**src/rtl/prog_loader_if.sv**
```systemverilog
// ---------------------------------------------------------------------------
// prog_loader_if
//   Bundles the byte streams and the program-memory write port used by the
//   boot loader.
//
//   Signals
//     rx_valid   UART RX -> loader   1-cycle pulse, rx_data valid
//     rx_data    UART RX -> loader   received byte
//     tx_data    loader  -> UART TX  byte to send, valid while tx_send is high
//     tx_send    loader  -> UART TX  1-cycle request to start a transmission
//     tx_done    UART TX -> loader   1-cycle pulse, transmission finished
//     mem_we     loader  -> progmem  write strobe, high for exactly one cycle
//     mem_addr   loader  -> progmem  write address (holds when mem_we is low)
//     mem_wdata  loader  -> progmem  write data
//
//   Handshake semantics: every strobe on this bus is a single-cycle pulse with
//   no ready/backpressure. A qualifier (rx_valid, tx_send, tx_done, mem_we)
//   high on a rising clk edge means its data is valid on that same edge. The
//   receiver must take the data then; it is not held or repeated.
//
//   Modports
//     master  the loader side (drives tx_* and mem_*)
//     slave   the UART/progmem side (drives rx_* and tx_done)
// ---------------------------------------------------------------------------
interface prog_loader_if #(
    parameter int ADDR_W = 8
);
    logic              rx_valid;
    logic [7:0]        rx_data;
    logic [7:0]        tx_data;
    logic              tx_send;
    logic              tx_done;
    logic              mem_we;
    logic [ADDR_W-1:0] mem_addr;
    logic [7:0]        mem_wdata;

    modport master (
        input  rx_valid,
        input  rx_data,
        input  tx_done,
        output tx_data,
        output tx_send,
        output mem_we,
        output mem_addr,
        output mem_wdata
    );

    modport slave (
        output rx_valid,
        output rx_data,
        output tx_done,
        input  tx_data,
        input  tx_send,
        input  mem_we,
        input  mem_addr,
        input  mem_wdata
    );
endinterface

```
**src/rtl/prog_loader.sv**
```systemverilog
// ---------------------------------------------------------------------------
// prog_loader
//   Boot-load controller between the UART RX/TX pair and program memory.
//   Accepts a framed upload  START, LEN, LEN data bytes, XOR checksum,
//   writes every data byte into progmem, replies ACK or NAK over UART TX and
//   keeps the CPU in reset until a frame has been accepted.
//
//   Ports
//     clk        system clock
//     rst        synchronous, active-high reset
//     bus        prog_loader_if.master: rx byte stream, tx request/done,
//                progmem write port
//     cpu_rst_o  CPU reset, active-high; low only in RUN
//     loading_o  high while a frame is in progress (LEN .. WAIT_TX)
//     err_o      sticky: last frame was NAKed or timed out; cleared by START
//     state_o    current FSM state (debug):
//                0 IDLE, 1 LEN, 2 DATA, 3 CSUM, 4 WAIT_TX, 5 RUN
//
//   Parameters
//     ADDR_W      progmem address width, must be >= 8
//     START_BYTE  frame start marker
//     ACK_BYTE    reply when the checksum matches
//     NAK_BYTE    reply when the checksum does not match
//     TIMEOUT     max clk cycles without a byte while inside a frame
//
//   All outputs are registered.
// ---------------------------------------------------------------------------
module prog_loader #(
    parameter int         ADDR_W     = 8,
    parameter logic [7:0] START_BYTE = 8'hA5,
    parameter logic [7:0] ACK_BYTE   = 8'h06,
    parameter logic [7:0] NAK_BYTE   = 8'h15,
    parameter int         TIMEOUT    = 1000000
) (
    input  logic          clk,
    input  logic          rst,
    prog_loader_if.master bus,
    output logic          cpu_rst_o,
    output logic          loading_o,
    output logic          err_o,
    output logic [2:0]    state_o
);

    // Enough bits to count up to TIMEOUT-1 idle cycles.
    localparam int                IDLE_W    = $clog2(TIMEOUT + 1);
    localparam logic [IDLE_W-1:0] IDLE_LAST = IDLE_W'(TIMEOUT - 1);

    typedef enum logic [2:0] {
        S_IDLE    = 3'd0,
        S_LEN     = 3'd1,
        S_DATA    = 3'd2,
        S_CSUM    = 3'd3,
        S_WAIT_TX = 3'd4,
        S_RUN     = 3'd5
    } state_t;

    state_t state_q, state_d;

    // Frame datapath.
    logic [ADDR_W-1:0] cnt_q, cnt_d;       // next write address, wraps mod 2^ADDR_W
    logic [8:0]        rem_q, rem_d;       // data bytes still expected (1..256)
    logic [7:0]        csum_q, csum_d;     // running XOR of data bytes
    logic [IDLE_W-1:0] idle_q, idle_d;     // idle cycles since the last byte

    // Registered outputs.
    logic              mem_we_q, mem_we_d;
    logic [ADDR_W-1:0] mem_addr_q, mem_addr_d;
    logic [7:0]        mem_wdata_q, mem_wdata_d;
    logic              tx_send_q, tx_send_d;
    logic [7:0]        tx_data_q, tx_data_d;
    logic              cpu_rst_q, cpu_rst_d;
    logic              loading_q, loading_d;
    logic              err_q, err_d;

    logic is_start;
    logic in_frame;
    logic timeout_hit;
    logic csum_ok;

    assign is_start    = bus.rx_valid && (bus.rx_data == START_BYTE);
    assign in_frame    = (state_q == S_LEN) || (state_q == S_DATA) || (state_q == S_CSUM);
    // Fires on the TIMEOUT-th consecutive cycle without a byte.
    assign timeout_hit = in_frame && !bus.rx_valid && (idle_q == IDLE_LAST);
    assign csum_ok     = (bus.rx_data == csum_q);

    // -----------------------------------------------------------------------
    // State register
    // -----------------------------------------------------------------------
    always_ff @(posedge clk) begin
        if (rst) begin
            state_q <= S_IDLE;
        end else begin
            state_q <= state_d;
        end
    end

    // -----------------------------------------------------------------------
    // Next-state logic
    // -----------------------------------------------------------------------
    always_comb begin
        state_d = state_q;
        unique case (state_q)
            S_IDLE: begin
                if (is_start) state_d = S_LEN;
            end
            S_LEN: begin
                if (bus.rx_valid)     state_d = S_DATA;
                else if (timeout_hit) state_d = S_IDLE;
            end
            S_DATA: begin
                if (bus.rx_valid) begin
                    if (rem_q == 9'd1) state_d = S_CSUM;
                end else if (timeout_hit) begin
                    state_d = S_IDLE;
                end
            end
            S_CSUM: begin
                if (bus.rx_valid)     state_d = S_WAIT_TX;
                else if (timeout_hit) state_d = S_IDLE;
            end
            S_WAIT_TX: begin
                // err_q was set in CSUM exactly when the reply was a NAK.
                if (bus.tx_done) state_d = err_q ? S_IDLE : S_RUN;
            end
            S_RUN: begin
                if (is_start) state_d = S_LEN;
            end
            default: state_d = S_IDLE;
        endcase
    end

    // -----------------------------------------------------------------------
    // Output and datapath next-values
    // -----------------------------------------------------------------------
    always_comb begin
        mem_we_d    = 1'b0;
        tx_send_d   = 1'b0;
        mem_addr_d  = mem_addr_q;
        mem_wdata_d = mem_wdata_q;
        tx_data_d   = tx_data_q;
        err_d       = err_q;
        cnt_d       = cnt_q;
        rem_d       = rem_q;
        csum_d      = csum_q;
        idle_d      = '0;

        // Derived from the next state so the registered value lines up with
        // the state: cpu_rst drops on the cycle RUN is entered and rises on
        // the cycle after a reload START.
        cpu_rst_d = (state_d != S_RUN);
        loading_d = (state_d == S_LEN) || (state_d == S_DATA) ||
                    (state_d == S_CSUM) || (state_d == S_WAIT_TX);

        if (in_frame) begin
            if (bus.rx_valid) idle_d = '0;
            else              idle_d = idle_q + 1'b1;
            if (timeout_hit)  err_d  = 1'b1;
        end

        unique case (state_q)
            S_IDLE, S_RUN: begin
                if (is_start) err_d = 1'b0;
            end
            S_LEN: begin
                if (bus.rx_valid) begin
                    // LEN of 0 encodes a full 256-byte block.
                    rem_d  = (bus.rx_data == 8'h00) ? 9'd256 : {1'b0, bus.rx_data};
                    cnt_d  = '0;
                    csum_d = 8'h00;
                end
            end
            S_DATA: begin
                if (bus.rx_valid) begin
                    mem_we_d    = 1'b1;
                    mem_addr_d  = cnt_q;
                    mem_wdata_d = bus.rx_data;
                    csum_d      = csum_q ^ bus.rx_data;
                    cnt_d       = cnt_q + 1'b1;
                    rem_d       = rem_q - 9'd1;
                end
            end
            S_CSUM: begin
                if (bus.rx_valid) begin
                    tx_send_d = 1'b1;
                    tx_data_d = csum_ok ? ACK_BYTE : NAK_BYTE;
                    err_d     = !csum_ok;
                end
            end
            default: begin
            end
        endcase
    end

    // -----------------------------------------------------------------------
    // Output and datapath registers
    // -----------------------------------------------------------------------
    always_ff @(posedge clk) begin
        if (rst) begin
            mem_we_q    <= 1'b0;
            mem_addr_q  <= '0;
            mem_wdata_q <= 8'h00;
            tx_send_q   <= 1'b0;
            tx_data_q   <= 8'h00;
            cpu_rst_q   <= 1'b1;
            loading_q   <= 1'b0;
            err_q       <= 1'b0;
            cnt_q       <= '0;
            rem_q       <= 9'd0;
            csum_q      <= 8'h00;
            idle_q      <= '0;
        end else begin
            mem_we_q    <= mem_we_d;
            mem_addr_q  <= mem_addr_d;
            mem_wdata_q <= mem_wdata_d;
            tx_send_q   <= tx_send_d;
            tx_data_q   <= tx_data_d;
            cpu_rst_q   <= cpu_rst_d;
            loading_q   <= loading_d;
            err_q       <= err_d;
            cnt_q       <= cnt_d;
            rem_q       <= rem_d;
            csum_q      <= csum_d;
            idle_q      <= idle_d;
        end
    end

    assign bus.mem_we    = mem_we_q;
    assign bus.mem_addr  = mem_addr_q;
    assign bus.mem_wdata = mem_wdata_q;
    assign bus.tx_send   = tx_send_q;
    assign bus.tx_data   = tx_data_q;
    assign cpu_rst_o     = cpu_rst_q;
    assign loading_o     = loading_q;
    assign err_o         = err_q;
    assign state_o       = state_q;

endmodule

```
**src/flat_wrapper.sv**
```systemverilog
// flat-port wrapper written by rule: the top's interface ports become plain ports
module prog_loader_flat 
#(
    parameter int         ADDR_W     = 8,
    parameter logic [7:0] START_BYTE = 8'hA5,
    parameter logic [7:0] ACK_BYTE   = 8'h06,
    parameter logic [7:0] NAK_BYTE   = 8'h15,
    parameter int         TIMEOUT    = 1000000
)
  (clk, rst, cpu_rst_o, loading_o, err_o, state_o, bus_rx_valid, bus_rx_data, bus_tx_done, bus_tx_data, bus_tx_send, bus_mem_we, bus_mem_addr, bus_mem_wdata);
  prog_loader_if #(.ADDR_W(ADDR_W)) bus_i ();
  input  logic clk;
  input  logic rst;
  output logic cpu_rst_o;
  output logic loading_o;
  output logic err_o;
  output logic [2:0] state_o;
  input wire logic [$bits(bus_i.rx_valid)-1:0] bus_rx_valid;
  input wire logic [$bits(bus_i.rx_data)-1:0] bus_rx_data;
  input wire logic [$bits(bus_i.tx_done)-1:0] bus_tx_done;
  output wire logic [$bits(bus_i.tx_data)-1:0] bus_tx_data;
  output wire logic [$bits(bus_i.tx_send)-1:0] bus_tx_send;
  output wire logic [$bits(bus_i.mem_we)-1:0] bus_mem_we;
  output wire logic [$bits(bus_i.mem_addr)-1:0] bus_mem_addr;
  output wire logic [$bits(bus_i.mem_wdata)-1:0] bus_mem_wdata;
  assign bus_i.rx_valid = bus_rx_valid;
  assign bus_i.rx_data = bus_rx_data;
  assign bus_i.tx_done = bus_tx_done;
  assign bus_tx_data = bus_i.tx_data;
  assign bus_tx_send = bus_i.tx_send;
  assign bus_mem_we = bus_i.mem_we;
  assign bus_mem_addr = bus_i.mem_addr;
  assign bus_mem_wdata = bus_i.mem_wdata;
  prog_loader #(.ADDR_W(ADDR_W), .START_BYTE(START_BYTE), .ACK_BYTE(ACK_BYTE), .NAK_BYTE(NAK_BYTE), .TIMEOUT(TIMEOUT)) u_core (.clk(clk), .rst(rst), .bus(bus_i), .cpu_rst_o(cpu_rst_o), .loading_o(loading_o), .err_o(err_o), .state_o(state_o));
endmodule
```
**config.mk**
```make
export PLATFORM = ihp-sg13g2
export DESIGN_NAME = prog_loader_flat
export DESIGN_NICKNAME = d
export VERILOG_FILES = /design/src/rtl/prog_loader_if.sv /design/src/rtl/prog_loader.sv /design/src/flat_wrapper.sv
export SDC_FILE = /design/constraint.sdc
export NUM_CORES = 1
export LEC_CHECK = 0
export ABC_AREA = 1
export BUFFER_PORTS_ARGS = -buffer_cell sg13g2_buf_2
export CAP_MARGIN = 20
export CELL_PAD_IN_SITES_DETAIL_PLACEMENT = 2
export CELL_PAD_IN_SITES_GLOBAL_PLACEMENT = 2
export CORE_MARGIN = 22
export CORE_UTILIZATION = 30
export DETAILED_ROUTE_END_ITERATION = 7
export MAX_ROUTING_LAYER = Metal4
export PLACE_DENSITY_LB_ADDON = 0.1
export SETUP_SLACK_MARGIN = 0.15
export SYNTH_ARGS = -nofsm -noshare
export SYNTH_HDL_FRONTEND = slang
export SYNTH_SLANG_ARGS = --single-unit
```
**constraint.sdc**
```tcl
create_clock -name clk -period 1.8 [get_ports clk]
set_input_delay 0.27 -clock clk [delete_from_list [all_inputs] [get_ports clk]]
set_output_delay 0.27 -clock clk [all_outputs]
set_load 0.005 [all_outputs]
```
==> flow_metrics.py, run 1 <==
metrics = {
    "outcome": {
        "status": "finished with violations",
        "violations": "fanout limit, setup timing",
    },
    "die": {
        "die_area_um2": 35700,
        "chipHeight_um": 189,
        "core_um2": 20800,
        "fp-row-count": 38,
        "chipWidth_um": 189,
        "ioPinCount": 44,
        "tap_cells": 0,
        "start_util_pct": 30.3,
    },
    "detailed_routing": {
        "ant_nets": 0,
        "wl_metal3_um": 5890,
        "wl_metal4_um": 64,
        "drcViolationCount": 0,
        "first_pass_iters": 4,
        "vias": 3103,
        "drt-wirelength-per-cell_um": 24.7,
        "drt_iter0_drc": 101,
        "drt_wl_total_um": 14700,
        "viasPerCell": 5.22,
        "metal2_length_um": 8720,
    },
    "sta": {
        "fin_skew_ns": 0.0146,
        "min_period_ns": 1.84,
        "slew_headroom_pct": 88.9,
        "setup_slack_ns": -0.0390,
        "drv_fanout": 1,
        "timing.hold.ws_ns": 0.175,
        "finalSetupTns_ns": -0.0741,
        "rsz0062_at_grt": "true",
        "fmax_mhz": 544,
        "drv_slew": 0,
        "hold_viol_final": 0,
        "setup_violations": 2,
        "post-route-period-util_pct": 102,
        "worstMarginPinSlew_ns": 0.278,
    },
    "setup_path": {
        "endpoint_kind": "flop",
        "critPathKind": "reg2reg",
        "critPathMaxFanout": 2,
        "crit-reg2reg-launch": "u_core.idle_q[0]$_SDFF_PP0_",
        "timing.rr.end": "u_core.idle_q[4]$_SDFF_PP0_",
        "ff2ff_path_depth": 20,
        "cp-start-kind": "flop",
        "crit_required_ns": 1.97,
        "cp.arrival_ns": 2.01,
        "r2r_slack_ns": -0.04,
    },
    "worst_hold_path": {
        "hold_depth": 3,
        "min-delay-start": "bus_rx_data[1]",
        "hold_path_end": "u_core.bus.mem_wdata[1]$_SDFFE_PP0P_",
        "hp-class": "in2reg",
    },
    "synthesis": {
        "synthCells": 404,
        "syn_area_um2": 6300,
        "synthFlopType": "dfrbpq_1",
        "synth_cell_types": 25,
        "avgSynthCellArea_um2": 15.6,
        "synth_seq_area_share_pct": 56.0,
        "ys_seq_elements": 72,
        "synth_warnings": 1,
    },
    "final_layout": {
        "fill_cells": 1433,
        "area_delta_synth_final_pct": 35.2,
        "nNetsFinal": 601,
        "multi_input_area_um2": 2360,
        "drive_above_1_share_pct": 15.0,
        "register_area_um2": 3530,
        "n_antenna_cell": 0,
    },
    "global_route": {
        "grt_usage_pct": 7.96,
        "grt_pass1_wl_um": 23300,
        "gr-total-overflow": 0,
        "grt_max_degree": 17,
        "grt_antenna_before_repair": 0,
        "grt_pass1_vias": 3519,
    },
    "power": {
        "ir_worst_vdd_mv": 23.2,
        "combPwrFrac_pct": 1.8,
        "power.density_nw_per_um2": 487,
        "p_clk_share_pct": 46.0,
        "power_mw": 4.15,
        "p_leak_nw": 787,
        "p_int_mw": 3.52,
        "swShare_pct": 15.0,
        "p_sw_mw": 0.624,
        "power_frac_seq_pct": 52.2,
    },
    "clock_network": {
        "cts_buffer_depth": 2,
        "clkTransAtPathRegs_ns": 0.03,
        "cts_tree": "built",
        "insertion_delay_ns": 0.30,
        "cts-root-buf": "buf_8",
        "cts_sinks": 72,
        "cts_made_buffers": 17,
        "h-tree-depth": 4,
    },
    "placement": {
        "hpwl_um": 10600,
        "dpl_worst_slack_ns": 0.0618,
        "io_buffers": 39,
        "place_congestion": 0.615,
    },
    "job": {
        "cap_viol_max_count": 0,
    },
}
==> synth_stat cells (all sizes together), types with 6 or more instances <==
cell / number / area (um^2)
buf: 17 / 123
inv: 55 / 301
o21ai: 40 / 363
xnor2: 8 / 116
nor2b: 6 / 58.1
nor3: 32 / 312
a21oi: 40 / 363
nand4: 8 / 87.1
dfrbpq: 72 / 3530
nor2: 50 / 367
nand2: 34 / 250
nand3: 18 / 163
==> layout make-up <==
cell class	count	area share (%)
sequential	72	41.5
multi-input combinational	258	27.7
timing repair buffer	109	11.4
clock buffer	17	8.80
tie	76	6.48
inverter	55	3.60
clock inverter	8	0.511
==> placed cells by master (no fill, tap or decap), drive strengths merged, types with 18 or more instances in the layout <==
cell type  Yosys  final
nand3         18     18
tiehi          1     72
a21oi         40     40
buf           17    126
o21ai         40     40
inv           55     63
nor2          50     50
nand2         34     34
nor3          32     32
dfrbpq        72     72
==> layer usage <==
layer	share of wire (%)	up-vias	track usage, %
Metal1	-	1701	-
Metal2	59	1388	15.2
Metal3	40	14	8.50
Metal4	0.44	0	0
Metal5	0	-	-
==> flip-flops by register name, indices dropped and copies added (netlist names), 3 cells and up <==
name and flops:
u_core.csum_q 8, u_core.state_o 3, u_core.bus.mem_wdata 8, u_core.cnt_q 8
u_core.bus.tx_data 3, u_core.idle_q 20, u_core.rem_q 9, u_core.bus.mem_addr 8
==> what timing repair did <==
item                       4_1_cts  5_1_grt
setup buffers                   35       10
pin swaps                        7       11
hold buffers                     0        0
setup endpoints to repair        6       14
gates resized for setup          3       26
==> through the flow <==
stage	utilization (%)	cells	area [um^2]
after floorplan	-	478	6830
after global placement	34.9	525	7250
after detailed placement	34.9	525	7250
after CTS	40.0	585	8300
after global routing	41.0	595	8510
final	41.0	595	8510
==> how the worst max path moves through the flow <==
stage	start	end	slack, ns	cells after the start
after floorplan	u_core.idle_q[0]$_SDFF_PP0_	u_core.idle_q[18]$_SDFF_PP0_	0.36	10
after global placement	u_core.idle_q[0]$_SDFF_PP0_	u_core.idle_q[18]$_SDFF_PP0_	0.15	10
after detailed placement	u_core.idle_q[0]$_SDFF_PP0_	u_core.idle_q[17]$_SDFF_PP0_	0.06	10
after CTS	u_core.idle_q[1]$_SDFF_PP0_	u_core.loading_o$_SDFF_PP0_	0.15	11
after global routing	u_core.idle_q[1]$_SDFF_PP0_	u_core.idle_q[5]$_SDFF_PP0_	-0.15	20
final	u_core.idle_q[0]$_SDFF_PP0_	u_core.idle_q[4]$_SDFF_PP0_	-0.04	20
==> critical path, stage by stage, from the launching register on <==
cell and delay [ns]:
dfrbpq_2 0.18, nand3_1 0.14, nor3_2 0.11, buf_1 0.09, buf_1 0.06, buf_1 0.07
buf_1 0.07, buf_1 0.08, buf_1 0.08, buf_1 0.07, buf_2 0.07, buf_2 0.07
buf_1 0.06, buf_1 0.07, buf_2 0.08, buf_2 0.07, buf_2 0.07, buf_2 0.07
buf_2 0.08, buf_1 0.08, nor3_2 0.04
==> cells by family (layout without fill, tap and decap cells) <==
family                    count (synthesis)  after routing  synth area share [%]
other                                     2             76                 0.230
and+or+nand+nor                         159            159                  21.3
AOI/OAI and AO/OA                        91             91                  13.9
DFF                                      72             72                  56.0
buffers and inverters                    72            189                  6.74
xor gates and xnor gates                  8              8                  1.84
==> power groups by stage <==
stage                     registers (mW)  clock network, mW  logic (mW)
after floorplan                     2.19                  0      0.0422
after global placement              2.19                  0      0.0707
after detailed placement            2.19                  0      0.0713
after CTS                           2.17               1.95      0.0715
after global routing                2.16               2.03      0.0845
final                               2.17               1.91      0.0735
Power figures use the tool's default switching activity.
==> run 2: changes to the inputs <==
Settings changed: GPL_TIMING_DRIVEN set to 0.
==> run 2 against run 1 <==
Net effect: the flow finishes with violations (fanout limit); final cell count up 0.67%; combinational power up 7.9%; clock power about the same; clock-buffer cell count unchanged; first-iteration DRC count unchanged; worst hold slack about the same; core utilization up 0.87 points; flip-flop and latch count unchanged; register-to-register slack better by 0.13 ns; critical path depth down 1; worst setup slack better by 0.13 ns.
==> flow_metrics.py, run 2 (synthesis results as in run 1) <==
metrics = {
    "setup_path": {
        "r2r_slack_ns": 0.09,
        "crit_path_max_incr_delay_ns": 0.19,
        "cp.arrival_ns": 1.88,
        "crit_required_ns": 1.97,
        "endpoint_kind": "flop",
        "crit_family": "buffers and inverters",
        "crit_slowest_cell": "dfrbpq_2",
        "critPathKind": "reg2reg",
        "cp_num_buf_inv": 16,
        "cp-start-kind": "flop",
        "critPathMaxFanout": 3,
        "path_cells": "nand3_1 -> nor3_2 -> buf_1 -> buf_1 -> buf_1 -> buf_1 -> buf_1 -> buf_2 -> buf_2 -> buf_1 -> buf_2 -> buf_8 -> buf_8 -> buf_8 -> buf_8 -> buf_8 -> buf_8 -> buf_2 -> nor3_2",
    },
    "clock_network": {
        "h-tree-depth": 4,
        "cts-root-buf": "buf_8",
        "insertion_delay_ns": 0.30,
        "cts_tree": "built",
        "cts_hold_buffers": 0,
        "cts_sinks": 72,
        "cts_buffer_depth": 2,
        "cts_made_buffers": 17,
        "clkTransAtPathRegs_ns": 0.03,
    },
    "detailed_routing": {
        "drt-wirelength-per-cell_um": 25.5,
        "wl_metal3_um": 6530,
        "wl_metal4_um": 15,
        "drt_iter0_drc": 101,
        "vias": 3141,
        "drcViolationCount": 0,
        "drt_wl_total_um": 15300,
        "first_pass_iters": 4,
        "ant_nets": 0,
        "metal2_length_um": 8750,
        "viasPerCell": 5.24,
    },
    "sta": {
        "timing.hold.ws_ns": 0.175,
        "rsz0062_at_grt": "true",
        "fmax_mhz": 585,
        "fin_skew_ns": 0.0122,
        "worstMarginPinSlew_ns": 0.247,
        "drv_fanout": 1,
        "setup_slack_ns": 0.0898,
        "drv_slew": 0,
        "slew_headroom_pct": 90.1,
        "post-route-period-util_pct": 95.0,
        "hold_viol_final": 0,
        "setup_violations": 0,
        "min_period_ns": 1.71,
    },
    "die": {
        "tap_cells": 0,
        "core_um2": 20800,
        "die_area_um2": 35700,
        "chipWidth_um": 189,
        "chipHeight_um": 189,
        "ioPinCount": 44,
        "fp-row-count": 38,
        "start_util_pct": 30.3,
    },
    "placement": {
        "hpwl_um": 11200,
        "io_buffers": 39,
        "dpl_worst_slack_ns": -0.300,
        "dp.cells": 531,
        "place_congestion": 0.615,
    },
    "global_route": {
        "grt_max_degree": 17,
        "grt_usage_pct": 8.16,
        "grt_pass1_wl_um": 23500,
        "grt_pass1_vias": 3509,
        "grt_antenna_before_repair": 0,
        "gr-total-overflow": 0,
    },
    "power": {
        "power_mw": 4.16,
        "p_leak_nw": 780,
        "ir_worst_vdd_mv": 13.0,
        "power.density_nw_per_um2": 479,
    },
    "final_layout": {
        "layout_common_cells": "tiehi (72), dfrbpq_1 (70), inv_1 (58)",
        "area_delta_synth_final_pct": 38.1,
        "fill_cells": 1431,
        "reg_top3": "u_core.idle_q: 20 flops, u_core.rem_q: 9 flops",
        "drive_above_1_share_pct": 19.5,
        "nNetsFinal": 605,
        "final_util_pct": 41.9,
        "largest_register": "u_core.idle_q",
        "final_common_cell": "tiehi",
        "final_cells": 599,
        "n_antenna_cell": 0,
        "largest_reg_flops": 20,
    },
    "worst_hold_path": {
        "hp-class": "in2reg",
    },
    "outcome": {
        "status": "finished with violations",
        "violations": "fanout limit",
    },
    "job": {
        "cap_viol_max_count": 0,
    },
}
[run 2: changes by cell type in the layout (fill, tap and decap cells not counted), moves of 3 or more]
cell / previous run / this run
nor2_2: 2 / 9
buf_1: 53 / 49
nor3_2: 6 / 9
buf_2: 50 / 53
nor3_1: 26 / 23
inv_2: 1 / 4
a21oi_2: 0 / 3
nor2_1: 48 / 41
buf_8: 6 / 9
inv_1: 61 / 58
a21oi_1: 40 / 37
[run 2: final cells by class]
cell class | instances | area (um^2) | area share, %
plain buffers | 17 | 125 | 1.44
clock buffers | 17 | 749 | 8.62
clock inverters | 8 | 43.5 | 0.501
inverters | 55 | 312 | 3.59
multi-input cells | 258 | 2440 | 28.1
flip-flops and latches | 72 | 3530 | 40.6
tie cells | 76 | 552 | 6.34
repair buffers | 96 | 943 | 10.8
[run 2: layer usage]
layer / vias up / share of wire (%) / track usage, %
Metal2: 1424 / 57 / 15.1
Metal4: 0 / 0.098 / 0
Metal1: 1707 / - / -
Metal5: - / 0 / -
Metal3: 10 / 43 / 9.08
[run 2: tightest hold or removal path: stages]
cell and delay (ns):
buf_2 0.08, inv_1 0.04, a21oi_1 0.05
[run 2: through the flow]
step	cell area, um^2	setup TNS, ns
after detailed placement	7290	-4.07
after global routing	8700	-0.0131
final	8700	0
after global placement	7190	-1.72
after floorplan	6830	0
after CTS	8340	0
[run 2: final timing paths]
path / from / end / cells after the start
setup / recovery: u_core.idle_q[0]$_SDFF_PP0_ / u_core.idle_q[4]$_SDFF_PP0_ / 19
hold / removal: bus_rx_data[1] / u_core.bus.mem_wdata[1]$_SDFFE_PP0P_ / 3
setup reg to reg: u_core.idle_q[0]$_SDFF_PP0_ / u_core.idle_q[4]$_SDFF_PP0_ / 19
hold reg to reg: u_core.idle_q[19]$_SDFF_PP0_ / u_core.idle_q[19]$_SDFF_PP0_ / 2
[run 2: repair_timing]
item / 4_1_cts / 5_1_grt
setup buffers: 29 / 14
endpoints found under the setup margin: 32 / 31
gates resized for setup: 13 / 52
pin swaps: 11 / 12
[run 2: power breakdown]
part | internal [mW] | total (mW) | switching (mW)
registers | 2.17 | 2.17 | 0.000791
logic | 0.0198 | 0.0793 | 0.0594
clock network | 1.34 | 1.92 | 0.575
total | 3.53 | 4.16 | 0.635
==> run 3: changes to the inputs <==
Settings changed: ABC_AREA 1 to not set, CORE_ASPECT_RATIO set to 1.5.
==> run 3 against run 2 <==
Net effect: the run still ends with fanout limit unresolved; highest routed layer unchanged; clock skew down 0.0066 ns; die area up 5.3%; fmax is 13% higher; worst hold slack improved by 0.040 ns; synthesized area up 6.0%; core utilization shrank 3.2 points; cell area shrank 1.9%; via count up 1.3%.
==> flow_metrics.py, run 3 <==
metrics = {
    "final_layout": {
        "drive_above_1_share_pct": 12.2,
        "n_antenna_cell": 0,
        "fill_cells": 1528,
        "nNetsFinal": 579,
        "multi_input_area_um2": 2910,
        "largest_register": "u_core.idle_q",
        "register_area_um2": 3530,
        "largest_reg_flops": 20,
        "reg_top3": "u_core.idle_q: 20 flops, u_core.rem_q: 9 flops",
        "area_delta_synth_final_pct": 27.8,
        "layout_common_cells": "dfrbpq_1 (72), tiehi (72), nand2_1 (59)",
    },
    "global_route": {
        "grt_pass1_wl_um": 25100,
        "grt_usage_pct": 8.44,
        "metal4_usage_pct": 0.254,
        "gr-total-overflow": 0,
        "grtUsagemetal3_pct": 7.92,
        "grt_antenna_before_repair": 0,
        "grt_busiest_layer": "Metal2",
        "grt_pass1_vias": 3511,
        "global_route.usage.metal2_pct": 17.3,
        "grt_max_degree": 17,
    },
    "detailed_routing": {
        "drt_wl_total_um": 16100,
        "first_pass_iters": 4,
        "drcViolationCount": 0,
        "drt_iter0_drc": 92,
        "drt-wirelength-per-cell_um": 28.1,
        "ant_nets": 0,
        "vias": 3182,
        "viasPerCell": 5.55,
    },
    "power": {
        "p_sw_mw": 0.629,
        "p_int_mw": 3.52,
        "power.density_nw_per_um2": 487,
        "ir_worst_vdd_mv": 16.3,
        "p_leak_nw": 863,
        "swShare_pct": 15.1,
        "power_frac_seq_pct": 52.1,
        "combPwrFrac_pct": 1.9,
        "p_clk_share_pct": 46.1,
    },
    "worst_hold_path": {
        "hold_depth": 3,
        "hp-class": "in2reg",
        "min-delay-start": "bus_rx_valid",
        "hold_path_end": "u_core.state_o[1]$_SDFF_PP0_",
    },
    "sta": {
        "post-route-period-util_pct": 84.4,
        "drv_slew": 0,
        "rsz0062_at_grt": "true",
        "setup_slack_ns": 0.280,
        "fmax_mhz": 658,
        "fin_skew_ns": 0.00555,
        "finalSetupTns_ns": 0,
        "drv_fanout": 1,
        "min_period_ns": 1.52,
        "timing.hold.ws_ns": 0.214,
        "setup_violations": 0,
        "worstMarginPinSlew_ns": 0.296,
        "hold_viol_final": 0,
        "slew_headroom_pct": 88.2,
    },
    "die": {
        "core_um2": 22000,
        "ioPinCount": 44,
        "die_area_um2": 37600,
        "tap_cells": 0,
        "chipHeight_um": 227,
        "start_util_pct": 30.3,
        "fp-row-count": 48,
        "chipWidth_um": 166,
    },
    "synthesis": {
        "synthFlopType": "dfrbpq_1",
        "synth_warnings": 1,
        "synth.top_cells.by_count": "dfrbpq_1 (72), nand2_1 (59), nor2_1 (50)",
        "avgSynthCellArea_um2": 16.1,
        "synth_cell_types": 30,
        "synth_top_area_share_pct": 52.8,
        "synthCells": 415,
        "synthMostInstantiatedCell": "dfrbpq_1",
        "synth_seq_area_share_pct": 52.8,
        "ys_seq_elements": 72,
        "yosysTopAreaCell": "dfrbpq_1",
        "synth_area_leaders": "dfrbpq_1 (53%), nand2_1 (6.4%), a21oi_1 (5.7%)",
        "syn_area_um2": 6680,
    },
    "clock_network": {
        "insertion_delay_ns": 0.30,
        "cts_sinks": 72,
        "clkTransAtPathRegs_ns": 0.03,
        "cts_tree": "built",
        "cts_hold_buffers": 0,
        "cts_buffer_depth": 2,
        "cts_made_buffers": 17,
        "h-tree-depth": 4,
        "cts-root-buf": "buf_8",
    },
    "placement": {
        "dpl_worst_slack_ns": 0.0684,
        "hpwl_um": 12700,
        "io_buffers": 38,
        "place_congestion": 0.627,
    },
    "setup_path": {
        "endpoint_kind": "flop",
        "crit_required_ns": 1.97,
        "crit_path_start": "u_core.state_o[0]$_SDFF_PP0_",
        "critPathMaxFanout": 8,
        "ff2ff_path_depth": 10,
        "timing.rr.end": "u_core.rem_q[7]$_SDFFE_PP0P_",
        "cp.arrival_ns": 1.69,
        "cp-start-kind": "flop",
        "critPathKind": "reg2reg",
        "crit-reg2reg-launch": "u_core.state_o[0]$_SDFF_PP0_",
        "r2r_slack_ns": 0.28,
    },
    "outcome": {
        "violations": "fanout limit",
        "status": "finished with violations",
    },
    "job": {
        "cap_viol_max_count": 0,
    },
}
## run 3: worst max-delay path, cell delays in order (launching register included)
cell,delay [ns]
dfrbpq_1,0.18
buf_1,0.09
buf_2,0.14
xor2_1,0.17
and2_1,0.11
buf_1,0.16
buf_2,0.16
buf_2,0.16
o21ai_1,0.07
a22oi_1,0.10
nor2_1,0.05
## run 3: area by class of cell
type                    instances  area share, %
flip-flops and latches         72           41.3
multi-input cells             308           34.2
clock buffers                  17           8.78
tie cells                      76           6.47
repair buffers                 59           6.10
plain buffers                  24           2.06
inverters                       9          0.574
clock inverters                 8          0.510
## run 3: worst max-delay path by stage
stage | end | depth (start not counted) | slack [ns]
2_1_floorplan | u_core.idle_q[19]$_SDFF_PP0_ | 6 | 0.49
3_3_place_gp | u_core.idle_q[19]$_SDFF_PP0_ | 6 | 0.25
3_5_place_dp | u_core.rem_q[6]$_SDFFE_PP0P_ | 9 | 0.07
4_1_cts | u_core.rem_q[7]$_SDFFE_PP0P_ | 10 | 0.16
5_1_grt | u_core.rem_q[7]$_SDFFE_PP0P_ | 10 | 0.15
6_report | u_core.rem_q[7]$_SDFFE_PP0P_ | 10 | 0.28
## run 3: routing by layer
metal | wire length, um | vias up
Metal1 | - | 1708
Metal2 | 9770 | 1445
Metal3 | 5930 | 29
Metal4 | 392 | 0
Metal5 | 0 | -
## run 3: logic make-up (layout without fill, tap and decap cells)
kind of cell | after synthesis | count (layout) | synth area share [%]
compound gates | 82 | 82 | 11.7
simple gates | 195 | 195 | 25.0
xor+xnor | 28 | 28 | 6.09
other cells | 2 | 76 | 0.217
flops | 72 | 72 | 52.8
buf+inv | 33 | 117 | 3.34
mux | 3 | 3 | 0.815
## run 3: per-stage QoR
step | instance area, um^2 | power, mW | util, % | std cells
final | 8530 | 4.16 | 38.7 | 573
after global routing | 8530 | 4.29 | 38.7 | 573
after CTS | 8500 | 4.20 | 38.6 | 571
after detailed placement | 7690 | 2.26 | 34.9 | 546
after global placement | 7560 | 2.25 | 34.3 | 527
after floorplan | 7210 | 2.22 | - | 489
## run 3: what timing repair did
| action | 4_1_cts | 5_1_grt |
|---|---|---|
| cloned | 0 | 0 |
| gates resized for setup | 4 | 5 |
| pin swaps | 0 | 2 |
| setup endpoints to repair | 17 | 31 |
| setup buffers | 0 | 2 |
## run 3: power by group through the flow
stage	Sequential [mW]	Combinational (mW)	Clock, mW
final	2.16	0.0779	1.91
after global routing	2.16	0.0898	2.03
after CTS	2.16	0.0758	1.96
after detailed placement	2.18	0.0756	0
after global placement	2.18	0.0717	0
after floorplan	2.18	0.0394	0
